$ cat src/rtl/hhv2_ctrl.sv
// rtl/hhv2_ctrl.sv - HHV2 CORDIC sequencer/arbiter; optional range check via HHV2_RANGE_CHK_EN
module hhv2_ctrl #(
  parameter int DW     = 32,
  parameter int SETTLE = 4
) (
  input  logic          clk,
  input  logic          rst,
  input  logic [1:0]    req_valid,
  input  logic [DW-1:0] req_data0,
  input  logic [DW-1:0] req_data1,
  output logic [1:0]    req_ready,
  output logic [DW-1:0] core_d,
  input  logic [DW-1:0] core_x,
  input  logic [DW-1:0] core_y,
  input  logic [DW-1:0] core_z,
  output logic          res_valid,
  input  logic          res_ready,
  output logic [DW-1:0] res_x,
  output logic [DW-1:0] res_y,
  output logic [DW-1:0] res_z,
  output logic          res_tag,
  output logic          busy
`ifdef HHV2_RANGE_CHK_EN
  ,
  output logic          err
`endif
);

  typedef enum logic [1:0] {
    IDLE = 2'd0,
    WAIT = 2'd1,
    DONE = 2'd2
  } state_t;

  localparam logic [7:0] CNT_INIT = 8'(SETTLE - 1);

  state_t        state;
  logic          rr_ptr;
  logic [7:0]    cnt;
  logic          grant;
  logic          grant_any;
  logic [DW-1:0] sel_data;

  // Round-robin grant, offered only in IDLE and never while reset is held
  always_comb begin
    grant     = rr_ptr;
    grant_any = 1'b0;
    if (state == IDLE && !rst) begin
      if (req_valid[rr_ptr]) begin
        grant_any = 1'b1;
      end else if (req_valid[~rr_ptr]) begin
        grant     = ~rr_ptr;
        grant_any = 1'b1;
      end
    end
  end

  assign req_ready = grant_any ? (grant ? 2'b10 : 2'b01) : 2'b00;
  assign sel_data  = grant ? req_data1 : req_data0;
  assign busy      = (state != IDLE);

`ifdef HHV2_RANGE_CHK_EN
  // D <= 0 is outside the hyperbolic vectoring domain
  logic bad;
  assign bad = sel_data[DW-1] | (sel_data == '0);
`endif

  // Sequencer: accept, hold operand for the multicycle path, capture, hand off
  always_ff @(posedge clk) begin
    if (rst) begin
      state     <= IDLE;
      rr_ptr    <= 1'b0;
      cnt       <= 8'd0;
      core_d    <= '0;
      res_x     <= '0;
      res_y     <= '0;
      res_z     <= '0;
      res_tag   <= 1'b0;
      res_valid <= 1'b0;
`ifdef HHV2_RANGE_CHK_EN
      err       <= 1'b0;
`endif
    end else begin
      case (state)
        IDLE: begin
          if (grant_any) begin
            res_tag <= grant;
            rr_ptr  <= ~grant;
`ifdef HHV2_RANGE_CHK_EN
            if (bad) begin
              // Rejected operand: core_d keeps the last good value, zero result flagged
              res_x <= '0;
              res_y <= '0;
              res_z <= '0;
              err   <= 1'b1;
              state <= DONE;
            end else begin
              core_d <= sel_data;
              err    <= 1'b0;
              cnt    <= CNT_INIT;
              state  <= WAIT;
            end
`else
            core_d <= sel_data;
            cnt    <= CNT_INIT;
            state  <= WAIT;
`endif
          end
        end
        WAIT: begin
          if (cnt == 8'd0) begin
            res_x     <= core_x;
            res_y     <= core_y;
            res_z     <= core_z;
            res_valid <= 1'b1;
            state     <= DONE;
          end else begin
            cnt <= cnt - 8'd1;
          end
        end
        DONE: begin
          // A rejected operand enters DONE with res_valid low; raise it one edge later
          if (!res_valid) begin
            res_valid <= 1'b1;
          end else if (res_ready) begin
            res_valid <= 1'b0;
            state     <= IDLE;
          end
        end
        default: state <= IDLE;
      endcase
    end
  end

endmodule
$ cat config.mk
export PLATFORM = ihp-sg13g2
export DESIGN_NAME = hhv2_ctrl
export DESIGN_NICKNAME = d
export VERILOG_FILES = /design/src/rtl/hhv2_ctrl.sv
export SDC_FILE = /design/constraint.sdc
export NUM_CORES = 1
export LEC_CHECK = 0
export CAP_MARGIN = 20
export CORE_ASPECT_RATIO = 1.25
export CORE_MARGIN = 24
export CORE_UTILIZATION = 35
export DETAILED_ROUTE_END_ITERATION = 7
export DONT_BUFFER_PORTS = 1
export PLACE_DENSITY_LB_ADDON = 0.2
export SYNTH_ARGS = -nofsm -noshare
export SYNTH_HDL_FRONTEND = slang
export SYNTH_SLANG_ARGS = --single-unit
$ cat constraint.sdc
create_clock -name clk -period 1.2 [get_ports clk]
set_input_delay 0.12 -clock clk [delete_from_list [all_inputs] [get_ports clk]]
set_output_delay 0.12 -clock clk [all_outputs]
set_load 0.01 [all_outputs]
## Word-level counts from Yosys, hierarchy flattened

Index checks and enable logic that the tools add are counted.
W data, S select, Z words.

- Register bits after elaboration: 141
- Input port bits: 165
- Output and inout port bits: 133

- Add/sub/neg operators: 1
- Magnitude comparators: 2
- Equality and inequality tests: 7
- Muxes and demuxes: 25
- Bitwise operators: 2
- Reductions and logical operators: 12

Operator list:

| kind | number |
|---|---|
| $mux W32 | 1 |
| $mux W8 | 2 |
| $pmux W8 S2 | 1 |
| $mux W1 | 13 |
| $mux W2 | 6 |
| $ne A2 B2 Y1 const B | 5 |
| $logic_not A8 Y1 | 1 |
| $sub A8 B1 Y8 const B | 1 |
| $pmux W2 S3 | 1 |
| $reduce_and A2 Y1 | 3 |
| $reduce_bool A2 Y1 | 3 |
| $lt A1 B2 Y1 const B | 2 |
| $reduce_and A4 Y1 | 1 |
| $reduce_and A3 Y1 | 1 |
| $eq A2 B1 Y1 const B | 1 |
| $eq A2 B2 Y1 const B | 1 |
| $logic_not A2 Y1 | 1 |
| $not A1 Y1 | 2 |
| $pmux W1 S2 | 1 |
| $logic_and A1 B1 Y1 | 1 |
| $logic_not A1 Y1 | 1 |

## Longest topological paths before layout

Gate-level depths: netlist of run 1.

- Word-level depth: 8
- Mapped depth: 8
- Depth with buffers taken out: 5

## Worst setup path before layout of run 1

No wires, ideal clock.

- Kind: reg2reg
- Start: reg cnt[0]
- End: reg res_y[10]
- Arrival time: 0.962 ns
- Required time: 1.072 ns
- Slack: 0.110 ns
- Cell stages (with the launch flop): 9
- Path buffers: 4
- Period minus slack after synthesis: 1.090 ns
- Cell sequence: dfrbpq_1 buf_8 nor3_2 and4_1 buf_8 buf_16 buf_16 nand2_2 a21oi_2

- Longest elaborated chain between the ends: 2

Ends and longest elaborated chain:

| what | line | text |
|---|---|---|
| start, declared | 39 | `logic [7:0] cnt;` |
| start signal, assigned | 118 | `cnt <= cnt - 8'd1;` |
| $logic_not A8 Y1 | 111 | `if (cnt == 8'd0) begin` |
| $reduce_and A2 Y1 (no source line) | n/a |  |
| end signal, assigned | 113 | `res_y <= core_y;` |
| end, declared | 19 | `output logic [DW-1:0] res_y,` |

No other way between the ends.
A chain may end at the register's enable or synchronous reset.

## Worst setup path after layout of run 1

- Start: reg state[0]
- End: out req_ready[0]

- Longest elaborated chain between the ends: 5

Ends and longest elaborated chain:

| what | line | text |
|---|---|---|
| start, declared | 37 | `state_t state;` |
| start signal, assigned | 71 | `state <= IDLE;` |
| start signal, assigned | 106 | `state <= WAIT;` |
| start signal, assigned | 116 | `state <= DONE;` |
| $logic_not A2 Y1 (*) | 48 | `if (state == IDLE && !rst) begin` |
| $logic_and A1 B1 Y1 (*) | 48 |  |
| $mux W1 | 48 |  |
| $mux W2 | 58 | `assign req_ready = grant_any ? (grant ? 2'b10 : 2'b01) : 2'b00;` |
| $mux W2 (*) | 58 |  |
| end, declared | 11 | `output logic [1:0] req_ready,` |

Every way passes the cells marked *; elsewhere a longest branch is shown, timed or not.

==> results of run 1 <==
-- worst max-delay path by stage --
stage,startpoint,endpoint,slack (ns),cells past startpoint
CTS,state[0]$_SDFFE_PP0P_,req_ready[1],-0.11,7
detailed placement,cnt[3]$_SDFFE_PP0P_,res_y[31]$_SDFFE_PP0P_,-0.30,9
floorplan,cnt[0]$_SDFFE_PP0P_,res_y[10]$_SDFFE_PP0P_,0.11,8
finish,state[0]$_SDFFE_PP0P_,req_ready[0],-0.05,8
global route,state[0]$_SDFFE_PP0P_,req_ready[0],-0.15,8
global placement,cnt[3]$_SDFFE_PP0P_,res_x[14]$_SDFFE_PP0P_,0.05,7
-- what timing repair did --
| action | CTS | global route |
|---|---|---|
| setup endpoints to repair | 27 | 118 |
| gates resized for setup | 25 | 55 |
| hold endpoints to repair | 139 | 130 |
| setup buffers | 15 | 12 |
| pin swaps | 6 | 22 |
-- through the flow --
step	instance area [um^2]	setup WS [ns]	cells	total power [W]	TNS (ns)
finish	18200	-0.0461	1071	0.0150	-0.0838
global route	18200	-0.149	1071	0.0156	-1.26
CTS	17600	-0.105	1059	0.0148	-0.222
detailed placement	13200	-0.300	825	0.00864	-3.76
global placement	13200	0.0456	822	0.00860	0
floorplan	13000	0.110	805	0.00825	0
-- cell type report --
class	instances	area [um^2]	share of cell area
clock buffers	49	1500	0.0828
clock inverters	13	70.8	0.00390
inverters	7	50.8	0.00280
multi-input cells	459	4300	0.237
flip-flops and latches	141	6910	0.380
tie cells	141	1020	0.0563
repair buffers	261	4300	0.237
-- cells by family (layout without fill, tap and decap cells) --
kind of cell,after synthesis,in the layout,synth area share
AND/OR/NAND/NOR,268,268,0.190
buffers and inverters,64,330,0.0715
flip-flops,141,141,0.575
other,1,141,0.000604
AO/OA/AOI/OAI,191,191,0.163
-- state kept, by name (all words and copies together), names as in the netlist --
| name | cells |
|---|---|
| cnt | 8 |
| res_tag | 1 |
| res_y | 32 |
| core_d | 32 |
| res_z | 32 |
| res_x | 32 |
| state | 2 |
| rr_ptr | 1 |
| res_valid | 1 |
-- synthesized netlist by cell type --
cell / n
nand2b_1: 2
dfrbpq_1: 141
or2_1: 2
nand2_2: 41
and2_1: 1
nor3_1: 3
buf_8: 12
a21oi_2: 30
inv_1: 6
o21ai_1: 25
nor2b_2: 1
and4_1: 1
buf_2: 18
or3_1: 2
a221oi_1: 2
buf_16: 4
tiehi: 1
nand3_1: 29
nor4_1: 4
buf_4: 3
nand4_1: 1
nand2_1: 157
inv_4: 1
buf_1: 20
a21o_1: 3
a22oi_1: 24
nand3b_1: 9
nor3_2: 3
nor2_1: 10
nor2b_1: 1
or3_2: 1
a21oi_1: 107
-- where the power goes --
group | internal, W | total, W | switching [W]
Clock | 0.00398 | 0.00569 | 0.00171
Combinational | 0.00114 | 0.00201 | 0.000876
Sequential | 0.00696 | 0.00729 | 0.000330
Total | 0.0121 | 0.0150 | 0.00292
-- routing by layer --
metal   part of all wire  GRT usage  up-vias  wire [um]
Metal2              0.51      0.197     2773      17700
Metal1                 -          -     3043          -
Metal3              0.46      0.137      156      15900
Metal4             0.028    0.00395        7        962
Metal5            0.0024          0        -         83
==> flow_metrics.tcl, run 1 <==
set metrics [dict create \
    rrSetupSlack_ns 0 \
    cpMaxStageDelayCell "dfrbpq_1" \
    crit_required_ns 1.08 \
    syn2layout_area_growth_pct 51.0 \
    power.density_nw_per_um2 826 \
    power.leakage_nw 1150 \
    holdPathStages 1 \
    die_height_um 255 \
    syn_area_um2 12000 \
    die-area_um2 54600 \
    synthCells 665 \
    synth_area_leaders "dfrbpq_1 (57%), nand2_1 (9.5%), a21oi_1 (8.1%)" \
    grt_pass1_vias 6169 \
    grt.total_usage 0.0830 \
    yosysTopAreaCell "dfrbpq_1" \
    drv_slew 0 \
    grt_overflow 0 \
    layout_commonest_cell "dlygate4sd3_1" \
    r2r_start "cnt[1]$_SDFFE_PP0P_" \
    final.min_clock_period_ns 1.25 \
    dp_hpwl_um 25000 \
    fmax_ghz 0.803 \
    cp_max_fo 3 \
    rows 54 \
    cts.sink_count 141 \
    diodes 0 \
    path_class "flop to output pin" \
    r2r_end "res_z[15]$_SDFFE_PP0P_" \
    rsz0062_at_grt "yes" \
    ioPinCount 298 \
    routed_via_density 5.58 \
    fillers 1773 \
    core_um2 33800 \
    cts_buffers 49 \
    drt_pass1_iterations 4 \
    cp_num_buf_inv 6 \
    post-route-period-util 1.04 \
    relSlewSlack 0.824 \
    gp_congestion 0.616 \
    root_buffer "buf_8" \
    hold_path_class "input pin to flop" \
    grt_start_max_net_pins 133 \
    cpPeakStageDelay_ns 0.17 \
    taps 0 \
    htree_levels 5 \
    ys_ff_latch 141 \
    critical-path-top-delay-family "buffers and inverters" \
    ant_nets 0 \
    violations "negative hold slack, max-fanout violations, negative setup slack" \
    fp.dieW_um 214 \
    layout_common_cells "dlygate4sd3_1 (157), nand2_1 (149), tiehi (141)" \
    hold_viol_final 133 \
    drv_cap 0 \
    status "complete, but fails checks" \
    clkTransAtPathRegs_ns 0.03 \
    synth_warnings 1 \
    finalNetCount 1225 \
    hold_buffers 157 \
    start_util 0.356 \
    seq_area_frac_synth 0.575 \
    startpoint_type "flop" \
    drv_fanout 1 \
    wl_per_cell_um 32.3 \
    fin_ws_ns -0.0461 \
    skew_ns 0.00980 \
    yosysTopAreaCellShare 0.575 \
    final-setup-viol-count 2 \
    cts_tree "done" \
    postSynthAreaPerCell_um2 18.1 \
    r2r_cells 9 \
    fin_util 0.537 \
    clockBufferDepth 3 \
    min_to "res_z[8]$_SDFFE_PP0P_" \
    antenna_found_initial 0 \
    worst_pin_slew_ns 0.442 \
    io_buffers 0 \
    synth_cell_types 32 \
    insertion_delay_ns 0.37 \
    drc 0 \
    vias 5979 \
    endpoint_kind "output pin" \
    cp_cell_sequence "buf_2, nor3_2, buf_2, nand3_1, buf_4, inv_8, buf_8, buf_8" \
    ir_worst_vdd_v 0.0242 \
    grt_pass1_wl_um 49500 \
    routed_wl_um 34600 \
    holdWs_ns -0.182 \
    arrival_ns 1.13 \
    first_iter_violations 362 \
    final_layout_size_suffix_gt1_frac 0.192 \
    holdCritStartpoint "rst" \
]
(Power assumes the default switching activity.)
==> run 2: changes to the inputs <==
CORE_UTILIZATION = 33   (was 35)
==> run 2 against run 1 <==
Net effect:
- the run still ends with negative hold slack, max-fanout violations, negative setup slack unresolved
- clock-buffer cell count did not move
- first-iteration DRC count fell by 25%
- worst setup slack improved by 0.018 ns
- cell area fell by 3.4%
- maximum frequency rose by 1.4%
- critical path depth fell by 1
- clock skew barely moved
==> flow_metrics.tcl, run 2 (synthesized netlist as in run 1, its figures left out) <==
set metrics [dict create \
    violations "negative hold slack, max-fanout violations, negative setup slack" \
    final_layout_size_suffix_gt1_frac 0.199 \
    drv_slew 0 \
    io_buffers 0 \
    ant_nets 0 \
    cp_max_fo 3 \
    rrSetupSlack_ns 0.03 \
    grt_pass1_vias 6004 \
    status "complete, but fails checks" \
    clockBufferDepth 3 \
    fillers 1947 \
    antenna_found_initial 0 \
    ir_worst_vdd_v 0.0144 \
    insertion_delay_ns 0.37 \
    worst_pin_slew_ns 0.400 \
    endpoint "req_ready[0]" \
    finalNetCount 1203 \
    ioPinCount 298 \
    rows 55 \
    cp-startpoint "state[0]$_SDFFE_PP0P_" \
    routed_wl_um 34400 \
    drv_fanout 1 \
    r2r_cells 9 \
    drv_cap 0 \
    endpoint_kind "output pin" \
    skew_ns 0.0103 \
    hold_path_class "input pin to flop" \
    power.leakage_nw 1270 \
    arrival_ns 1.11 \
    final-setup-viol-count 2 \
    r2r_start "state[0]$_SDFFE_PP0P_" \
    die-area_um2 57200 \
    cts.sink_count 141 \
    final.min_clock_period_ns 1.23 \
    grt_overflow 0 \
    routed_via_density 5.63 \
    fin_ws_ns -0.0286 \
    wl_per_cell_um 32.8 \
    fp.dieW_um 219 \
    core_um2 35400 \
    dp_hpwl_um 25200 \
    crit_required_ns 1.08 \
    startpoint_type "flop" \
    relSlewSlack 0.840 \
    grt.total_usage 0.0776 \
    power.density_nw_per_um2 841 \
    first_iter_violations 271 \
    holdPathStages 1 \
    r2r_end "res_z[1]$_SDFFE_PP0P_" \
    layout_common_cells "nand2_1 (146), dlygate4sd3_1 (146), tiehi (141)" \
    clkTransAtPathRegs_ns 0.03 \
    gp_congestion 0.592 \
    pre_cts_ws_ns -0.0465 \
    start_util 0.339 \
    path_class "flop to output pin" \
    diodes 0 \
    die_height_um 261 \
    grt_start_max_net_pins 133 \
    grt_pass1_wl_um 49000 \
    cts_tree "done" \
    drc 0 \
    taps 0 \
    fmax_ghz 0.814 \
    post-route-period-util 1.02 \
    holdWs_ns -0.182 \
    vias 5909 \
    drt_pass1_iterations 6 \
    hold_viol_final 130 \
    htree_levels 5 \
    rsz0062_at_grt "yes" \
    syn2layout_area_growth_pct 46.0 \
    root_buffer "buf_8" \
    cts_buffers 49 \
]
## run 2: cell count changes in the layout (fill, tap and decap cells not counted), sizes merged
cell         change
buf             -11
dlygate4sd3     -11
## run 2: worst min-delay path by stage
stage / slack (ns) / from / endpoint
2_1_floorplan: 0.22 / core_x[0] / res_x[0]$_SDFFE_PP0P_
3_3_place_gp: 0.22 / core_y[14] / res_y[14]$_SDFFE_PP0P_
3_5_place_dp: 0.22 / core_y[23] / res_y[23]$_SDFFE_PP0P_
4_1_cts: -0.15 / rst / res_x[16]$_SDFFE_PP0P_
5_1_grt: -0.18 / rst / res_x[22]$_SDFFE_PP0P_
6_report: -0.18 / rst / res_x[22]$_SDFFE_PP0P_
## run 2: layout make-up
type / instances / area, um^2 / area share
Inverter: 7 / 50.8 / 0.00289
Tie cell: 141 / 1020 / 0.0583
Multi-Input combinational cell: 459 / 4350 / 0.248
Clock buffer: 49 / 1500 / 0.0857
Timing Repair Buffer: 239 / 3650 / 0.208
Sequential cell: 141 / 6910 / 0.394
Clock inverter: 13 / 70.8 / 0.00403
## run 2: where the power goes
group | switching (W) | internal (W)
registers | 0.000338 | 0.00696
logic | 0.000832 | 0.000927
clock network | 0.00172 | 0.00398
## run 2: critical path, stage by stage, from the launching register on
cell      delay [ns]
dfrbpq_2        0.19
nor3_2          0.10
buf_1           0.10
nand3_1         0.09
buf_4           0.11
inv_8           0.03
buf_16          0.06
buf_8           0.06
## run 2: routing by layer
layer / vias to the layer above / share of wire / wire length [um] / track usage
Metal1: 2992 / - / - / -
Metal2: 2754 / 0.51 / 17600 / 0.189
Metal3: 161 / 0.46 / 15900 / 0.126
Metal4: 2 / 0.025 / 863 / 0.00130
Metal5: - / 0.00017 / 6 / 0
## run 2: repair_timing
action	CTS	global route
endpoints found under the setup margin	4	115
hold buffers	145	1
resized for setup	15	79
hold endpoints to repair	139	130
pin swaps	4	11
setup buffers	11	9
## run 2: metrics by stage
step / TNS (ns) / cell area (um^2) / util / total power [W] / std cells
final: -0.0339 / 17600 / 0.495 / 0.0148 / 1049
after global placement: -0.00378 / 13000 / 0.366 / 0.00848 / 825
after global routing: -0.704 / 17600 / 0.495 / 0.0153 / 1049
after floorplan: 0 / 13000 / - / 0.00825 / 805
after CTS: -0.197 / 17000 / 0.481 / 0.0146 / 1041
after detailed placement: -0.341 / 13000 / 0.366 / 0.00851 / 825
==> run 3: changes to the inputs <==
clock period = 1.35 ns   (was 1.2 ns; I/O delays follow)
==> run 3 against run 2 <==
Net effect:
- the run ends with max-fanout violations unresolved
- clock skew is 0.0096 ns higher
- via count is 0.59% higher
- clock power is 11% lower
- sequential cell count unchanged
- combinational power down 16%
- non-clock buffer count grew 9
- critical endpoint is now cnt[7]$_SDFFE_PP0P_
- largest cell class unchanged
- highest routed layer unchanged
==> flow_metrics.tcl, run 3 (synthesized netlist as in run 1, its figures left out) <==
set metrics [dict create \
    drv_cap 0 \
    cts_buffers 49 \
    first_iter_violations 278 \
    ioPinCount 298 \
    critical-path-top-delay-family "buffers and inverters" \
    insertion_delay_ns 0.38 \
    cp_num_buf_inv 2 \
    placedCellCount 811 \
    path_class "flop to flop" \
    ir_worst_vdd_v 0.00967 \
    rrSetupSlack_ns 0.07 \
    grt_util_metal2 0.191 \
    grt_start_max_net_pins 133 \
    rows 55 \
    final_cells 1058 \
    violations "max-fanout violations" \
    drv_fanout 3 \
    grt.total_usage 0.0790 \
    syn2layout_area_growth_pct 45.1 \
    wl_per_cell_um 33.0 \
    cp_max_fo 6 \
    tns_ns 0 \
    final_layout_size_suffix_gt1_frac 0.156 \
    power.density_nw_per_um2 748 \
    cpMaxStageDelayCell "dlygate4sd3_1" \
    skew_ns 0.0199 \
    cts.sink_count 141 \
    cp_cell_sequence "nor3_2, buf_1, nand3_1, nor2_1, nor4_1, dlygate4sd3_1" \
    total_power_w 0.0130 \
    power.leakage_nw 1270 \
    layout_common_cells "dlygate4sd3_1 (167), nand2_1 (157), tiehi (141)" \
    worst_pin_slew_ns 0.687 \
    min_to "core_d[5]$_SDFFE_PP0P_" \
    routed_wl_um 34900 \
    dp_hpwl_um 25100 \
    fmax_ghz 0.782 \
    grt-busiest-layer "Metal2" \
    finalNetCount 1212 \
    drv_slew 0 \
    grt_overflow 0 \
    core_um2 35400 \
    arrival_ns 1.53 \
    relSlewSlack 0.726 \
    post-route-period-util 0.947 \
    use_metal3 0.127 \
    clockBufferDepth 3 \
    r2r_end "cnt[7]$_SDFFE_PP0P_" \
    root_buffer "buf_8" \
    cpPeakStageDelay_ns 0.37 \
    die-area_um2 57200 \
    diodes 0 \
    hold_path_class "input pin to flop" \
    drt_pass1_iterations 4 \
    fp.dieW_um 219 \
    io_buffers 0 \
    post-route-cell-area_um2 17400 \
    crit_required_ns 1.60 \
    startpoint_type "flop" \
    holdCritStartpoint "rst" \
    routed_via_density 5.62 \
    cts_tree "done" \
    start_util 0.339 \
    antenna_found_initial 0 \
    final-setup-viol-count 0 \
    status "complete, but fails checks" \
    ant_nets 0 \
    grt_pass1_vias 6086 \
    r2r_start "cnt[0]$_SDFFE_PP0P_" \
    layout_commonest_cell "dlygate4sd3_1" \
    r2r_cells 6 \
    gp_congestion 0.594 \
    clkTransAtPathRegs_ns 0.03 \
    htree_levels 5 \
    vias 5944 \
    die_height_um 261 \
    endpoint_kind "flop" \
    placed_area_um2 12800 \
    holdWs_ns 0.0128 \
    rsz0062_at_grt "yes" \
    drc 0 \
    holdPathStages 3 \
    globalRoutemetal4Util 0.00481 \
    final.min_clock_period_ns 1.28 \
    grt_pass1_wl_um 49700 \
    taps 0 \
    hold_viol_final 0 \
]
==> run 3: cell count changes in the layout (fill, tap and decap cells not counted), moves of 11 or more <==
cell           before  now
buf_8              53   39
nand2_1           146  157
nand2_2            52   41
buf_1              34   48
dlygate4sd3_1     146  167
==> run 3: per-stage QoR <==
step                      worst slack [ns]   util
final                               0.0714  0.492
after global routing               -0.0365  0.492
after CTS                          0.00816  0.480
after detailed placement            0.0574  0.362
after global placement              0.0857  0.362
after floorplan                      0.260      -
==> run 3: final cells by class <==
class,instances,area [um^2]
flip-flops and latches,141,6910
clock buffers,49,1500
fillers,1955,18000
tie cells,141,1020
repair buffers,248,3620
clock inverters,13,70.8
inverters,7,50.8
multi-input cells,459,4270
==> run 3: worst register-to-register path, stage by stage (launching register included) <==
cell           delay [ns]
dfrbpq_1             0.22
nor3_2               0.14
buf_1                0.15
nand3_1              0.15
nor2_1               0.09
nor4_1               0.05
dlygate4sd3_1        0.37
==> run 3: where the power goes <==
part           switching (W)  total [W]  internal (W)
Sequential          0.000304    0.00649       0.00619
Combinational       0.000745    0.00147      0.000720
Clock                0.00155    0.00509       0.00354
==> run 3: repair_timing <==
action | in CTS | in global routing
setup buffers | 5 | 13
hold buffers | 156 | 12
endpoints found under the setup margin | 2 | 56
resized for setup | 7 | 16
hold endpoints to repair | 139 | 109
pin swaps | 3 | 7
==> run 3: how the worst max path moves through the flow <==
stage | startpoint | to | slack (ns) | cells past startpoint
global route | cnt[4]$_SDFFE_PP0P_ | res_x[13]$_SDFFE_PP0P_ | -0.04 | 8
floorplan | cnt[0]$_SDFFE_PP0P_ | res_y[10]$_SDFFE_PP0P_ | 0.26 | 8
CTS | state[0]$_SDFFE_PP0P_ | req_ready[0] | 0.008 | 6
detailed placement | cnt[4]$_SDFFE_PP0P_ | res_x[17]$_SDFFE_PP0P_ | 0.06 | 7
finish | cnt[0]$_SDFFE_PP0P_ | cnt[7]$_SDFFE_PP0P_ | 0.07 | 6
global placement | cnt[4]$_SDFFE_PP0P_ | res_z[7]$_SDFFE_PP0P_ | 0.09 | 7
==> run 3: per-layer routing <==
layer / vias up / routed length, um
Metal3: 137 / 15800
Metal5: - / 6
Metal4: 2 / 894
Metal2: 2789 / 18200
Metal1: 3016 / -
